[config.mk]
export PLATFORM = asap7
export DESIGN_NAME = sar_scan_controller
export DESIGN_NICKNAME = d
export VERILOG_FILES = /design/src/rtl/sar_scan_controller.sv
export SDC_FILE = /design/constraint.sdc
export NUM_CORES = 1
export LEC_CHECK = 0
export BUFFER_PORTS_ARGS = -buffer_cell BUFx4_ASAP7_75t_R
export CORE_MARGIN = 0.5
export CORE_UTILIZATION = 45
export CORNER = WC
export CTS_CLUSTER_DIAMETER = 15
export DETAILED_ROUTE_END_ITERATION = 12
export PLACE_DENSITY_LB_ADDON = 0.12
export SLEW_MARGIN = 20
export SYNTH_ARGS = -nofsm -noshare
export SYNTH_HDL_FRONTEND = slang
export SYNTH_SLANG_ARGS = --single-unit
[constraint.sdc]
# times in ps, capacitances in fF
create_clock -name clk -period 460 [get_ports clk]
set_clock_uncertainty 5 [all_clocks]
set_input_delay 92 -clock clk [delete_from_list [all_inputs] [get_ports clk]]
set_output_delay 92 -clock clk [all_outputs]
set_load 10 [all_outputs]
[src/rtl/sar_scan_controller.sv]
`default_nettype none
// ============================================================================
// Module      : sar_scan_controller
// Description : Multi-channel successive-approximation ADC scan sequencer.
//               Drives the analog mux select, S/H strobe and DAC trial code.
//               It walks the set bits of a latched channel mask, converting
//               each enabled channel in turn, once or continuously.
//               Build macro SAR_AVG_EN adds per-channel oversampling.
//               With it, 2^AVG_LOG2 conversions are averaged per channel.
// Revision    : 1.0 - initial release
// ============================================================================
module sar_scan_controller #(
  parameter int WIDTH      = 8,
  parameter int NCH        = 4,
  parameter int SAMPLE_CYC = 2,
  parameter int AVG_LOG2   = 2,
  localparam int CH_W      = (NCH > 1) ? $clog2(NCH) : 1
) (
  input  logic             clk,
  input  logic             rst,
  input  logic             go,
  input  logic             continuous,
  input  logic [NCH-1:0]   ch_mask,
  input  logic             cmp,
  output logic             sample,
  output logic [CH_W-1:0]  ch_sel,
  output logic [WIDTH-1:0] value,
  output logic             valid,
  output logic [WIDTH-1:0] result,
  output logic [CH_W-1:0]  result_ch,
  output logic             busy
);

  localparam int SCNT_W = (SAMPLE_CYC > 1) ? $clog2(SAMPLE_CYC) : 1;

  typedef enum logic [1:0] {
    S_IDLE    = 2'd0,
    S_SAMPLE  = 2'd1,
    S_CONVERT = 2'd2
  } state_t;

  state_t            state_q, state_d;
  logic [NCH-1:0]    mask_q, mask_d;
  logic [CH_W-1:0]   ch_q, ch_d;
  logic [WIDTH-1:0]  approx_q, approx_d;
  logic [WIDTH-1:0]  bitm_q, bitm_d;      // one-hot bit under trial
  logic [SCNT_W-1:0] scnt_q, scnt_d;
  logic [WIDTH-1:0]  result_q, result_d;
  logic [CH_W-1:0]   result_ch_q, result_ch_d;
  logic              valid_q, valid_d;

  logic [WIDTH-1:0]  trial;
  logic [WIDTH-1:0]  conv;
  logic [CH_W:0]     nxt;                 // {found, index}
  logic              last_conv;

`ifdef SAR_AVG_EN
  localparam int REP_W = (AVG_LOG2 > 0) ? AVG_LOG2 : 1;
  localparam int NREP  = 1 << AVG_LOG2;
  localparam int ACC_W = WIDTH + AVG_LOG2;

  logic [REP_W-1:0]  rep_q, rep_d;
  logic [ACC_W-1:0]  acc_q, acc_d;
  logic [ACC_W-1:0]  acc_sum;
`else
  logic unused_avg;
  assign unused_avg = (AVG_LOG2 != 0);
`endif

  // Lowest set bit of a mask (caller guarantees the mask is non-zero).
  function automatic logic [CH_W-1:0] lowest_ch(input logic [NCH-1:0] m);
    lowest_ch = '0;
    for (int i = NCH - 1; i >= 0; i--) begin
      if (m[i]) lowest_ch = CH_W'(i);
    end
  endfunction

  // Next set bit strictly above cur; MSB of the return flags that one exists.
  function automatic logic [CH_W:0] next_ch(input logic [NCH-1:0] m,
                                            input logic [CH_W-1:0] cur);
    next_ch = '0;
    for (int i = NCH - 1; i >= 0; i--) begin
      if (m[i] && (i > int'(cur))) next_ch = {1'b1, CH_W'(i)};
    end
  endfunction

  // Next-state and datapath update for the scan / conversion sequencer.
  always_comb begin
    state_d     = state_q;
    mask_d      = mask_q;
    ch_d        = ch_q;
    approx_d    = approx_q;
    bitm_d      = bitm_q;
    scnt_d      = scnt_q;
    result_d    = result_q;
    result_ch_d = result_ch_q;
    valid_d     = 1'b0;
    trial       = approx_q | bitm_q;
    conv        = cmp ? trial : approx_q;
    nxt         = next_ch(mask_q, ch_q);
`ifdef SAR_AVG_EN
    rep_d       = rep_q;
    acc_d       = acc_q;
    // The first repeat starts from zero, so the accumulator needs no clear pass.
    acc_sum     = ((rep_q == '0) ? '0 : acc_q) + ACC_W'(conv);
    last_conv   = (rep_q == REP_W'(NREP - 1));
`else
    last_conv   = 1'b1;
`endif

    case (state_q)
      S_IDLE: begin
        if (go && (ch_mask != '0)) begin
          mask_d  = ch_mask;
          ch_d    = lowest_ch(ch_mask);
          scnt_d  = '0;
          state_d = S_SAMPLE;
`ifdef SAR_AVG_EN
          rep_d   = '0;
`endif
        end
      end

      S_SAMPLE: begin
        if (scnt_q == SCNT_W'(SAMPLE_CYC - 1)) begin
          state_d  = S_CONVERT;
          approx_d = '0;
          bitm_d   = {1'b1, {(WIDTH-1){1'b0}}};
        end else begin
          scnt_d   = scnt_q + 1'b1;
        end
      end

      S_CONVERT: begin
        approx_d = conv;
        bitm_d   = bitm_q >> 1;
        if (bitm_q[0]) begin
          scnt_d  = '0;
          state_d = S_SAMPLE;
          if (last_conv) begin
            valid_d     = 1'b1;
            result_ch_d = ch_q;
`ifdef SAR_AVG_EN
            result_d    = WIDTH'(acc_sum >> AVG_LOG2);
            acc_d       = acc_sum;
            rep_d       = '0;
`else
            result_d    = conv;
`endif
            if (nxt[CH_W]) begin
              ch_d    = nxt[CH_W-1:0];
            end else if (continuous) begin
              ch_d    = lowest_ch(mask_q);
            end else begin
              state_d = S_IDLE;
            end
          end
`ifdef SAR_AVG_EN
          else begin
            rep_d = rep_q + 1'b1;
            acc_d = acc_sum;
          end
`endif
        end
      end

      default: state_d = S_IDLE;
    endcase
  end

  // State and datapath registers, cleared asynchronously by the reset.
  always_ff @(posedge clk or negedge rst) begin
    if (!rst) begin
      state_q     <= S_IDLE;
      mask_q      <= '0;
      ch_q        <= '0;
      approx_q    <= '0;
      bitm_q      <= '0;
      scnt_q      <= '0;
      result_q    <= '0;
      result_ch_q <= '0;
      valid_q     <= 1'b0;
`ifdef SAR_AVG_EN
      rep_q       <= '0;
      acc_q       <= '0;
`endif
    end else begin
      state_q     <= state_d;
      mask_q      <= mask_d;
      ch_q        <= ch_d;
      approx_q    <= approx_d;
      bitm_q      <= bitm_d;
      scnt_q      <= scnt_d;
      result_q    <= result_d;
      result_ch_q <= result_ch_d;
      valid_q     <= valid_d;
`ifdef SAR_AVG_EN
      rep_q       <= rep_d;
      acc_q       <= acc_d;
`endif
    end
  end

  assign sample    = (state_q == S_SAMPLE);
  assign value     = (state_q == S_CONVERT) ? trial : '0;
  assign busy      = (state_q != S_IDLE);
  assign ch_sel    = ch_q;
  assign valid     = valid_q;
  assign result    = result_q;
  assign result_ch = result_ch_q;

endmodule
`default_nettype wire

==> impl_metrics.csv, run 1 <==
group,metric,value,unit
global_routing,grt_util_all_layers,8.41,%
synthesis,avgSynthCellArea,0.157,µm²
synthesis,synth_top_cell_by_area,"DFFASRHQNx1",
timing,timing.final.crit_period,445,ps
routing,dr.first_iter.drc_count,56,
routing,dr_total_vias,1835,
power_and_ir_drop,power.net_switching,0.000173,W
timing,final.period_utilization,96.8,%
routing,route.detailed.vias_per_inst,6.31,
global_routing,grt_first_pass_wirelength,742,µm
timing,grt_setup_unrepaired,"false",
synthesis,synth-simple-area-share,12.7,%
routing,route.detailed.wl_per_inst,1.59,µm
global_routing,first_global_vias,1647,
timing,finalSetupViolCount,0,
die,die_area,73.1,µm²
clock_tree,htree_levels,2,
final_layout,fraction_of_final_layout_cells_sized_beyond_drive_strength_1,34.6,%
power_and_ir_drop,seq_power_share,37.7,%
global_routing,grt_max_degree,37,
clock_tree,cts.clk_slew.worst_paths,48,ps
power_and_ir_drop,sw_frac_of_total,46.0,%
timing,hold_viol_final,0,
placed_design,placedInstanceArea,31.5,µm²
power_and_ir_drop,power.total,0.000376,W
clock_tree,cts_buffers,5,
placed_design,post-dp-hpwl,341,µm
timing,finalSetupTns,0,ps
synthesis,yosys.cell_types.count,27,
global_routing,grt_overflow_total,0,
synthesis,synthArstFlopShare,100,%
synthesis,yosysWarningCount,1,
critical_path,crit_path_max_fanout,8,
power_and_ir_drop,leakagePower,339,nW
final_layout,antenna_cells_inserted,0,
worst_hold_path,min-delay-path-class,"in -> async",
critical_path,critPathMaxStageDelay,120,ps
synthesis,yosys.area.top_type_share,53.2,%
power_and_ir_drop,irDropWorstVdd,0.00259,V
clock_tree,clkLatencyLatePin,76,ps
routing,drt-pass1-iter-count,2,
final_layout,fin_nets,246,
die,die_w,8.55,µm
clock_tree,cts-root-buf,"BUFx2",
synthesis,postSynthRegisterBits,36,
synthesis,synth_xor_xnor_area_share,0,%
synthesis,synth.yosys.seq_area_share,53.2,%
die,design.portCount,32,
final_layout,area_grow_syn2layout,27.6,%
synthesis,post_synthesis_adder_cell_area_fraction,0,%
power_and_ir_drop,power.share.combinational,51.1,%
synthesis,dominantRegCellSynth,"DFFASRHQNx1",
die,row_count,27,
routing,routed_wirelength,462,µm
critical_path,cp-end-kind,"output pin",
synthesis,ys_top_cells_by_area,"DFFASRHQNx1 53%, AOI21x1 7.3%, OA211x2 4.1%",
power_and_ir_drop,intPower,0.000203,W
timing,slew_viol_final,0,
die,die-height,8.55,µm
critical_path,timing.critical_path.slowest_stage_cell,"DFFASRHQNx1",
synthesis,postSynthCellCount,163,
critical_path,cp_data_arrival_time,348,ps
clock_tree,clock_sink_count,36,
power_and_ir_drop,power_frac_clock,11.2,%
critical_path,worst-endpoint-required,363,ps
job,cap_violations,0,
outcome,status,"complete, no violations",
timing,tightest_slew,166,ps
synthesis,syn_area,25.6,µm²
timing,slew-limit-headroom,48.2,%
power_and_ir_drop,pwr_density_cell,11500,nW/µm²
critical_path,critical_path_class,"reg -> out",
final_layout,num-fill-cells,297,
critical_path,crit_chain,"NAND2x2, BUFx6f, AOI21x1, BUFx4",
critical_path,crit_path_launch_type,"register",
timing,layout_setup_ws,14.7,ps
synthesis,combinational_family_with_the_most_area_after_synthesis,"compound AO/OA/AOI/OAI gates",
routing,final_antenna_net_count,0,
clock_tree,holdBufCountCts,0,
placed_design,finalWeightedCongestion,0.532,
die,floorplan.core_area,54.7,µm²
timing,maxClockFrequency,2250,MHz
final_layout,post-route-cell-area,32.7,µm²
clock_tree,tritoncts,"done",
placed_design,number_of_i_o_port_buffers,31,
die,starting_density,46.9,%
placed_design,pre_cts_ws,33.8,ps
clock_tree,clk_path_buf_depth,2,
routing,drc,0,
synthesis,synth_compound_gate_area_share,27.0,%
-- cells in the mapped netlist, drive strengths merged (3+ instances only) --
cell        n
NAND2       7
AO21        9
AND3        3
INV        24
OA21        9
OAI21       7
OA211       9
BUF         7
AND2        6
NOR2        4
DFFASRHQN  36
AOI21      16
OR3        10
OAI22       7
-- sequential cells by signal, summed over array words and instances (netlist names) --
register   count
ch_sel         2
state_q        2
approx_q       8
mask_q         4
result_ch      2
bitm_q         8
valid          1
result         8
scnt_q         1
-- path summary, 6_finish.rpt --
kind | start | to | slack (ps) | cells past startpoint
min in group clk | cmp | approx_q[0] | 48 | 2
max reg2reg | state_q[0] | result[3] | 30 | 6
min reg2reg | result[5] | result[5] | 79 | 1
min | rst | result_ch[0] | 26 | 1
max in group asynchronous | rst | approx_q[2] | 380 | 1
max | state_q[0] | value[5] | 15 | 4
-- worst max-delay path: cells and delay by family, from the launching register on --
kind / cells / cell delay [ps]
buf+inv: 2 / 100
simple gates: 1 / 33
flops: 1 / 120
compound gates: 1 / 17
-- metal layers --
metal | wire (µm) | part of all wire (%) | GRT usage, %
M2 | 179 | 39 | 20.0
M3 | 232 | 50 | 16.1
M4 | 37 | 8.0 | 2.73
M5 | 13 | 2.8 | 2.60
M6 | 0 | 0 | 0
M7 | 0 | 0 | 0
-- cell type report --
type	instances	area (µm²)	area share, %
flip-flops and latches	36	13.6	41.7
multi-input cells	95	10.2	31.1
repair buffers	39	3.88	11.8
well taps	54	1.57	4.81
tie cells	36	1.57	4.81
inverters	24	1.17	3.56
clock buffers	7	0.714	2.18
-- what timing repair did --
item                       4_1_cts  5_1_grt
setup endpoints to repair        8        5
resized for setup                0        3
setup buffers                    5        0
pin swaps                        1        1
-- placed cells by master (no fill, tap or decap), drive strengths merged --
cell type | netlist | routed
AOI21 | 16 | 16
OR2 | 2 | 2
OR4 | 2 | 2
AND4 | 1 | 1
OA211 | 9 | 9
TIEHI | 1 | 36
NOR2 | 4 | 4
AND3 | 3 | 3
AND2 | 6 | 6
BUF | 7 | 46
OAI21 | 7 | 7
DFFASRHQN | 36 | 36
INV | 24 | 24
AO21 | 9 | 9
AO221 | 1 | 1
OR3 | 10 | 10
OAI22 | 7 | 7
OA222 | 1 | 1
OA21 | 9 | 9
NAND2 | 7 | 7
OA22 | 1 | 1
-- per-stage QoR --
step	instances	utilization (%)	hold slack, ps
2_1_floorplan	198	-	58.8
3_3_place_gp	279	57.6	79.3
5_1_grt	291	59.8	25.1
4_1_cts	291	59.7	27.2
3_5_place_dp	279	57.6	79.9
6_report	291	59.8	26.1
-- kinds of logic (layout without fill, tap and decap cells) --
group | Yosys count | after routing
compound gates | 60 | 60
flops | 36 | 36
simple gates | 35 | 35
other cells | 1 | 36
buf+inv | 31 | 70
-- power by group through the flow --
| stage | clock (W) | combinational (W) | sequential, W |
|---|---|---|---|
| after floorplan | 0 | 0.000151 | 0.000139 |
| after global placement | 0 | 0.000184 | 0.000144 |
| after detailed placement | 0 | 0.000185 | 0.000144 |
| after CTS | 0.0000426 | 0.000192 | 0.000141 |
| after global routing | 0.0000447 | 0.000199 | 0.000144 |
| final | 0.0000420 | 0.000192 | 0.000142 |
Note: power is estimated with default switching activity, not from simulation.
==> run 2, diff against run 1 <==
--- a/config.mk
+++ b/config.mk
@@ -5,7 +5,7 @@
 export SDC_FILE = /design/constraint.sdc
 export NUM_CORES = 1
 export LEC_CHECK = 0
-export BUFFER_PORTS_ARGS = -buffer_cell BUFx4_ASAP7_75t_R
+export BUFFER_PORTS_ARGS = -buffer_cell BUFx2_ASAP7_75t_R
 export CORE_MARGIN = 0.5
 export CORE_UTILIZATION = 45
 export CORNER = WC
==> run 2 against run 1 <==
Compared with the run above:
- die area did not move
- combinational power shrank 5%
- via count decreased by 2.8%
- first-iteration DRC count fell by 32%
- hold slack got worse by 16 ps
- critical path depth decreased by 1
- cell count shrank 0.34%
- routed wire length decreased by 1.1%
- flip-flop and latch count did not move
- core utilization down 2.0 points
- final area decreased by 3.3%
- register-to-register slack better by 24 ps
- critical endpoint is now value[0]
- largest cell class unchanged
- largest power group unchanged
==> impl_metrics.csv, run 2 (synthesized netlist as in run 1, its figures left out) <==
group,metric,value,unit
routing,drc,0,
final_layout,multi_input_comb_area,10.2,µm²
timing,slew-limit-headroom,49.6,%
global_routing,grt_first_pass_wirelength,735,µm
worst_hold_path,min-delay-path-class,"in -> async",
global_routing,grt_overflow_total,0,
timing,finalSetupTns,0,ps
critical_path,setup.worst_path.start,"state_q[0]",
power_and_ir_drop,pwr_density_cell,11100,nW/µm²
timing,layout_setup_ws,16.3,ps
critical_path,worst-endpoint-required,363,ps
critical_path,crit_path_max_fanout,11,
die,starting_density,46.9,%
die,row_count,27,
routing,dr.first_iter.drc_count,38,
critical_path,cp-end-kind,"output pin",
die,die_area,73.1,µm²
die,die-height,8.55,µm
timing,finalSetupViolCount,0,
routing,drt-pass1-iter-count,3,
outcome,status,"complete, no violations",
final_layout,most_common_cell_after_layout_fill_and_taps_aside,"BUFx2",
job,cap_violations,0,
critical_path,crit_path_launch_type,"register",
critical_path,critical_path_class,"reg -> out",
power_and_ir_drop,leakagePower,306,nW
clock_tree,clk_path_buf_depth,2,
timing,maxClockFrequency,2250,MHz
placed_design,post-dp-hpwl,345,µm
clock_tree,cts.clk_slew.worst_paths,43,ps
global_routing,grt.m4_usage,2.31,%
timing,slew_viol_final,0,
clock_tree,clkLatencyLatePin,74,ps
final_layout,fin_nets,247,
routing,routed_wirelength,457,µm
clock_tree,cts-root-buf,"BUFx2",
clock_tree,clock_sink_count,36,
routing,dr_total_vias,1784,
clock_tree,tritoncts,"done",
global_routing,first_global_vias,1626,
final_layout,layout_common_cells,"37 x BUFx2, 36 x DFFASRHQNx1, 36 x TIEHIx1, 20 x INVx1, 16 x AOI21x1",
power_and_ir_drop,irDropWorstVdd,0.00205,V
die,floorplan.core_area,54.7,µm²
final_layout,sequential_cell_area,13.6,µm²
global_routing,grt_util_all_layers,8.52,%
global_routing,grt_max_degree,37,
timing,hold_viol_final,0,
timing,tightest_slew,161,ps
placed_design,finalWeightedCongestion,0.537,
global_routing,busiest_layer,"M2",
die,die_w,8.55,µm
routing,route.detailed.vias_per_inst,6.15,
global_routing,global_route.usage.m3,16.4,%
placed_design,number_of_i_o_port_buffers,31,
timing,final.period_utilization,96.5,%
final_layout,num-fill-cells,317,
final_layout,area_grow_syn2layout,23.4,%
routing,route.detailed.wl_per_inst,1.58,µm
placed_design,pre_cts_ws,58.8,ps
routing,final_antenna_net_count,0,
critical_path,cp_data_arrival_time,347,ps
global_routing,use_m2,19.8,%
critical_path,r2r-start,"state_q[0]",
timing,grt_setup_unrepaired,"false",
final_layout,antenna_cells_inserted,0,
clock_tree,cts_buffers,5,
clock_tree,htree_levels,2,
final_layout,fraction_of_final_layout_cells_sized_beyond_drive_strength_1,34.3,%
timing,timing.final.crit_period,444,ps
die,design.portCount,32,
[run 2: metal layers]
metal / vias up / wire (µm)
M2: 992 / 172
M3: 95 / 227
M6: 0 / 0
M5: 0 / 18
M4: 29 / 38
M7: - / 0
M1: 668 / -
[run 2: critical path, stage by stage (launching register included)]
cell,delay (ps)
DFFASRHQNx1,115
NAND2x2,66
AOI21x1,37
BUFx3,53
[run 2: final timing paths]
| kind | to | slack, ps | depth (start not counted) |
|---|---|---|---|
| setup reg to reg | approx_q[2] | 54 | 5 |
| min in group clk | approx_q[0] | 41 | 2 |
| hold reg to reg | result[0] | 78 | 1 |
| hold / removal | ch_sel[1] | 10 | 1 |
| max in group asynchronous | bitm_q[0] | 352 | 2 |
| setup / recovery | value[0] | 16 | 3 |
[run 2: power by group]
group	total [W]	leakage, nW	internal (W)	switching, W
registers	0.000141	79.8	0.000107	0.0000342
clock network	0.0000290	4.71	0.00000875	0.0000202
logic	0.000182	221	0.0000651	0.000117
total	0.000352	306	0.000181	0.000171
[run 2: per-stage QoR]
stage / std cells / power (W) / instance area (µm²) / hold slack, ps / util, %
4_1_cts: 288 / 0.000351 / 31.3 / 38.2 / 57.2
2_1_floorplan: 198 / 0.000289 / 27.2 / 58.8 / -
6_report: 290 / 0.000352 / 31.7 / 10.2 / 57.8
3_3_place_gp: 280 / 0.000318 / 30.7 / 79.3 / 56.1
3_5_place_dp: 280 / 0.000321 / 30.7 / 80.3 / 56.1
5_1_grt: 290 / 0.000364 / 31.7 / 4.42 / 57.8
[run 2: layout make-up]
cell class | count | share of cell area, %
sequential | 36 | 43.1
multi-input combinational | 95 | 32.2
timing repair buffer | 40 | 9.95
tap | 54 | 4.97
tie | 36 | 4.97
inverter | 24 | 3.68
clock buffer | 5 | 1.15
[run 2: what timing repair did]
action                     CTS  global route
resized for setup            0             6
pin swaps                    1             1
setup buffers                3             0
setup endpoints to repair    8             6
hold buffers                 0             0
gates cloned                 0             0
==> run 3, diff against run 2 <==
==> constraint.sdc (replaced) <==
# times in ps, capacitances in fF
create_clock -name clk -period 460 [get_ports clk]
set_clock_uncertainty 5 [all_clocks]
set_input_delay 0 -clock clk [delete_from_list [all_inputs] [get_ports clk]]
set_output_delay 0 -clock clk [all_outputs]
set_load 10 [all_outputs]
==> run 3 against run 2 <==
Compared with the run above:
- hold slack lost 6.0 ps
- routed wire length up 1.5%
- largest power group unchanged
- setup slack gained 1.7 ps
- core utilization is 3.1 points higher
- cell count is 7.6% higher
- combinational power is essentially flat
- flip-flop and latch count unchanged
- global-route usage increased by 0.12 points
==> impl_metrics.csv, run 3 (synthesized netlist as in run 1, its figures left out) <==
group,metric,value,unit
outcome,status,"complete, no violations",
placed_design,place.detailed.instances,279,
die,design.portCount,32,
critical_path,cp_data_arrival_time,437,ps
clock_tree,cts_repair_resize_count,0,
critical_path,cp-end-kind,"output pin",
clock_tree,cts-root-buf,"BUFx2",
worst_hold_path,timing.hold.worst_path_depth,4,
timing,tightest_slew,151,ps
die,die_area,73.1,µm²
timing,slew-limit-headroom,52.9,%
critical_path,worst-endpoint-required,455,ps
final_layout,area_grow_syn2layout,30.1,%
timing,final.period_utilization,96.1,%
timing,maxClockFrequency,2260,MHz
critical_path,critical_path_class,"reg -> out",
routing,wl_m2,184,µm
die,starting_density,46.9,%
critical_path,r2r_cells,6,
die,floorplan.core_area,54.7,µm²
clock_tree,clk_path_buf_depth,2,
power_and_ir_drop,irDropWorstVdd,0.00243,V
global_routing,grt_util_all_layers,8.64,%
routing,drc,0,
critical_path,r2r_end,"ch_sel[0]",
global_routing,grt_max_degree,37,
die,die-height,8.55,µm
routing,final_antenna_net_count,0,
die,die_w,8.55,µm
placed_design,finalWeightedCongestion,0.519,
worst_hold_path,min-delay-path-class,"in -> reg",
power_and_ir_drop,leakagePower,327,nW
final_layout,antenna_cells_inserted,0,
placed_design,post-dp-hpwl,345,µm
clock_tree,clock_sink_count,36,
clock_tree,tritoncts,"done",
timing,grt_setup_unrepaired,"false",
die,row_count,27,
final_layout,layout_common_cells,"62 x BUFx2, 36 x DFFASRHQNx1, 36 x TIEHIx1, 20 x INVx1, 16 x AOI21x1",
timing,hold_viol_final,0,
routing,routed-wl-m3,214,µm
power_and_ir_drop,pwr_density_cell,11100,nW/µm²
timing,slew_viol_final,0,
critical_path,crit_path_max_fanout,11,
global_routing,grt_overflow_total,0,
clock_tree,clkLatencyLatePin,78,ps
worst_hold_path,min_to,"mask_q[1]",
placed_design,pre_cts_ws,76.3,ps
routing,dr.first_iter.drc_count,36,
clock_tree,cts.clk_slew.worst_paths,50,ps
routing,route.detailed.vias_per_inst,5.99,
global_routing,grt_first_pass_wirelength,756,µm
global_routing,first_global_vias,1683,
timing,finalSetupViolCount,0,
final_layout,fraction_of_final_layout_cells_sized_beyond_drive_strength_1,39.9,%
routing,dr_total_vias,1869,
routing,drt-pass1-iter-count,3,
job,cap_violations,0,
final_layout,fin_nets,266,
timing,timing.final.crit_period,442,ps
routing,m4RoutedLength,50,µm
worst_hold_path,hold_path.startpoint,"go",
critical_path,worst-r2r-setup-slack,79,ps
clock_tree,cts_buffers,5,
critical_path,crit_path_launch_type,"register",
power_and_ir_drop,power.total,0.000371,W
final_layout,stdcell_count,312,
clock_tree,htree_levels,2,
final_layout,most_common_cell_after_layout_fill_and_taps_aside,"BUFx2",
critical_path,r2r-start,"state_q[1]",
routing,route.detailed.wl_per_inst,1.49,µm
final_layout,num-fill-cells,307,
timing,layout_setup_ws,18.0,ps
routing,routed_wirelength,464,µm
timing,finalSetupTns,0,ps
placed_design,number_of_i_o_port_buffers,31,
[run 3: changes by cell type in the layout (fill, tap and decap cells not counted), sizes merged]
cell	previous run	this run
INV	24	25
BUF	45	66
[run 3: what timing repair did]
| action | CTS | global route |
|---|---|---|
| setup buffers | 1 | 1 |
| hold buffers | 18 | 3 |
| endpoints found under the setup margin | 5 | 5 |
| hold endpoints to repair | 41 | 11 |
[run 3: final cells by class]
class | instances | area (µm²) | share of cell area [%]
Clock buffer | 7 | 0.714 | 2.14
Clock inverter | 1 | 0.0729 | 0.218
Inverter | 24 | 1.17 | 3.49
Multi-Input combinational cell | 95 | 10.2 | 30.5
Sequential cell | 36 | 13.6 | 40.9
Tap cell | 54 | 1.57 | 4.72
Tie cell | 36 | 1.57 | 4.72
Timing Repair Buffer | 59 | 4.45 | 13.3
[run 3: worst max path at each step]
| stage | start | end | slack (ps) |
|---|---|---|---|
| 6_report | state_q[0] | value[7] | 18 |
| 5_1_grt | state_q[0] | value[7] | 2 |
| 4_1_cts | state_q[0] | value[7] | 8 |
| 3_5_place_dp | state_q[0] | result[7] | 76 |
| 3_3_place_gp | state_q[0] | result[3] | 85 |
| 2_1_floorplan | ch_sel[1] | ch_sel[1] | 100 |
[run 3: stage by stage]
step / cell area, µm² / util (%) / hold WS [ps]
floorplan: 27.2 / - / -33.2
global placement: 30.6 / 56.0 / 35.5
detailed placement: 30.6 / 56.0 / 35.9
CTS: 32.8 / 59.9 / 1.56
global route: 33.4 / 61.0 / 2.42
finish: 33.4 / 61.0 / 4.28
[run 3: where the power goes]
part / internal, W / total (W) / leakage (nW) / switching [W]
clock network: 0.0000208 / 0.0000443 / 12.4 / 0.0000234
logic: 0.0000678 / 0.000185 / 235 / 0.000117
registers: 0.000107 / 0.000141 / 79.8 / 0.0000341
total: 0.000196 / 0.000371 / 327 / 0.000175
[run 3: critical path, stage by stage, from the launching register on]
cell and delay (ps):
DFFASRHQNx1 130, NAND2x2 70, BUFx2 73, AOI21x1 24, BUFx2 60
[run 3: metal layers]
| layer | vias up | GRT usage [%] | part of all wire (%) |
|---|---|---|---|
| M1 | 709 | - | - |
| M2 | 1026 | 21.7 | 40 |
| M3 | 112 | 15.8 | 46 |
| M4 | 22 | 2.67 | 11 |
| M5 | 0 | 2.54 | 3.0 |
| M6 | 0 | 0 | 0 |
| M7 | - | 0 | 0 |
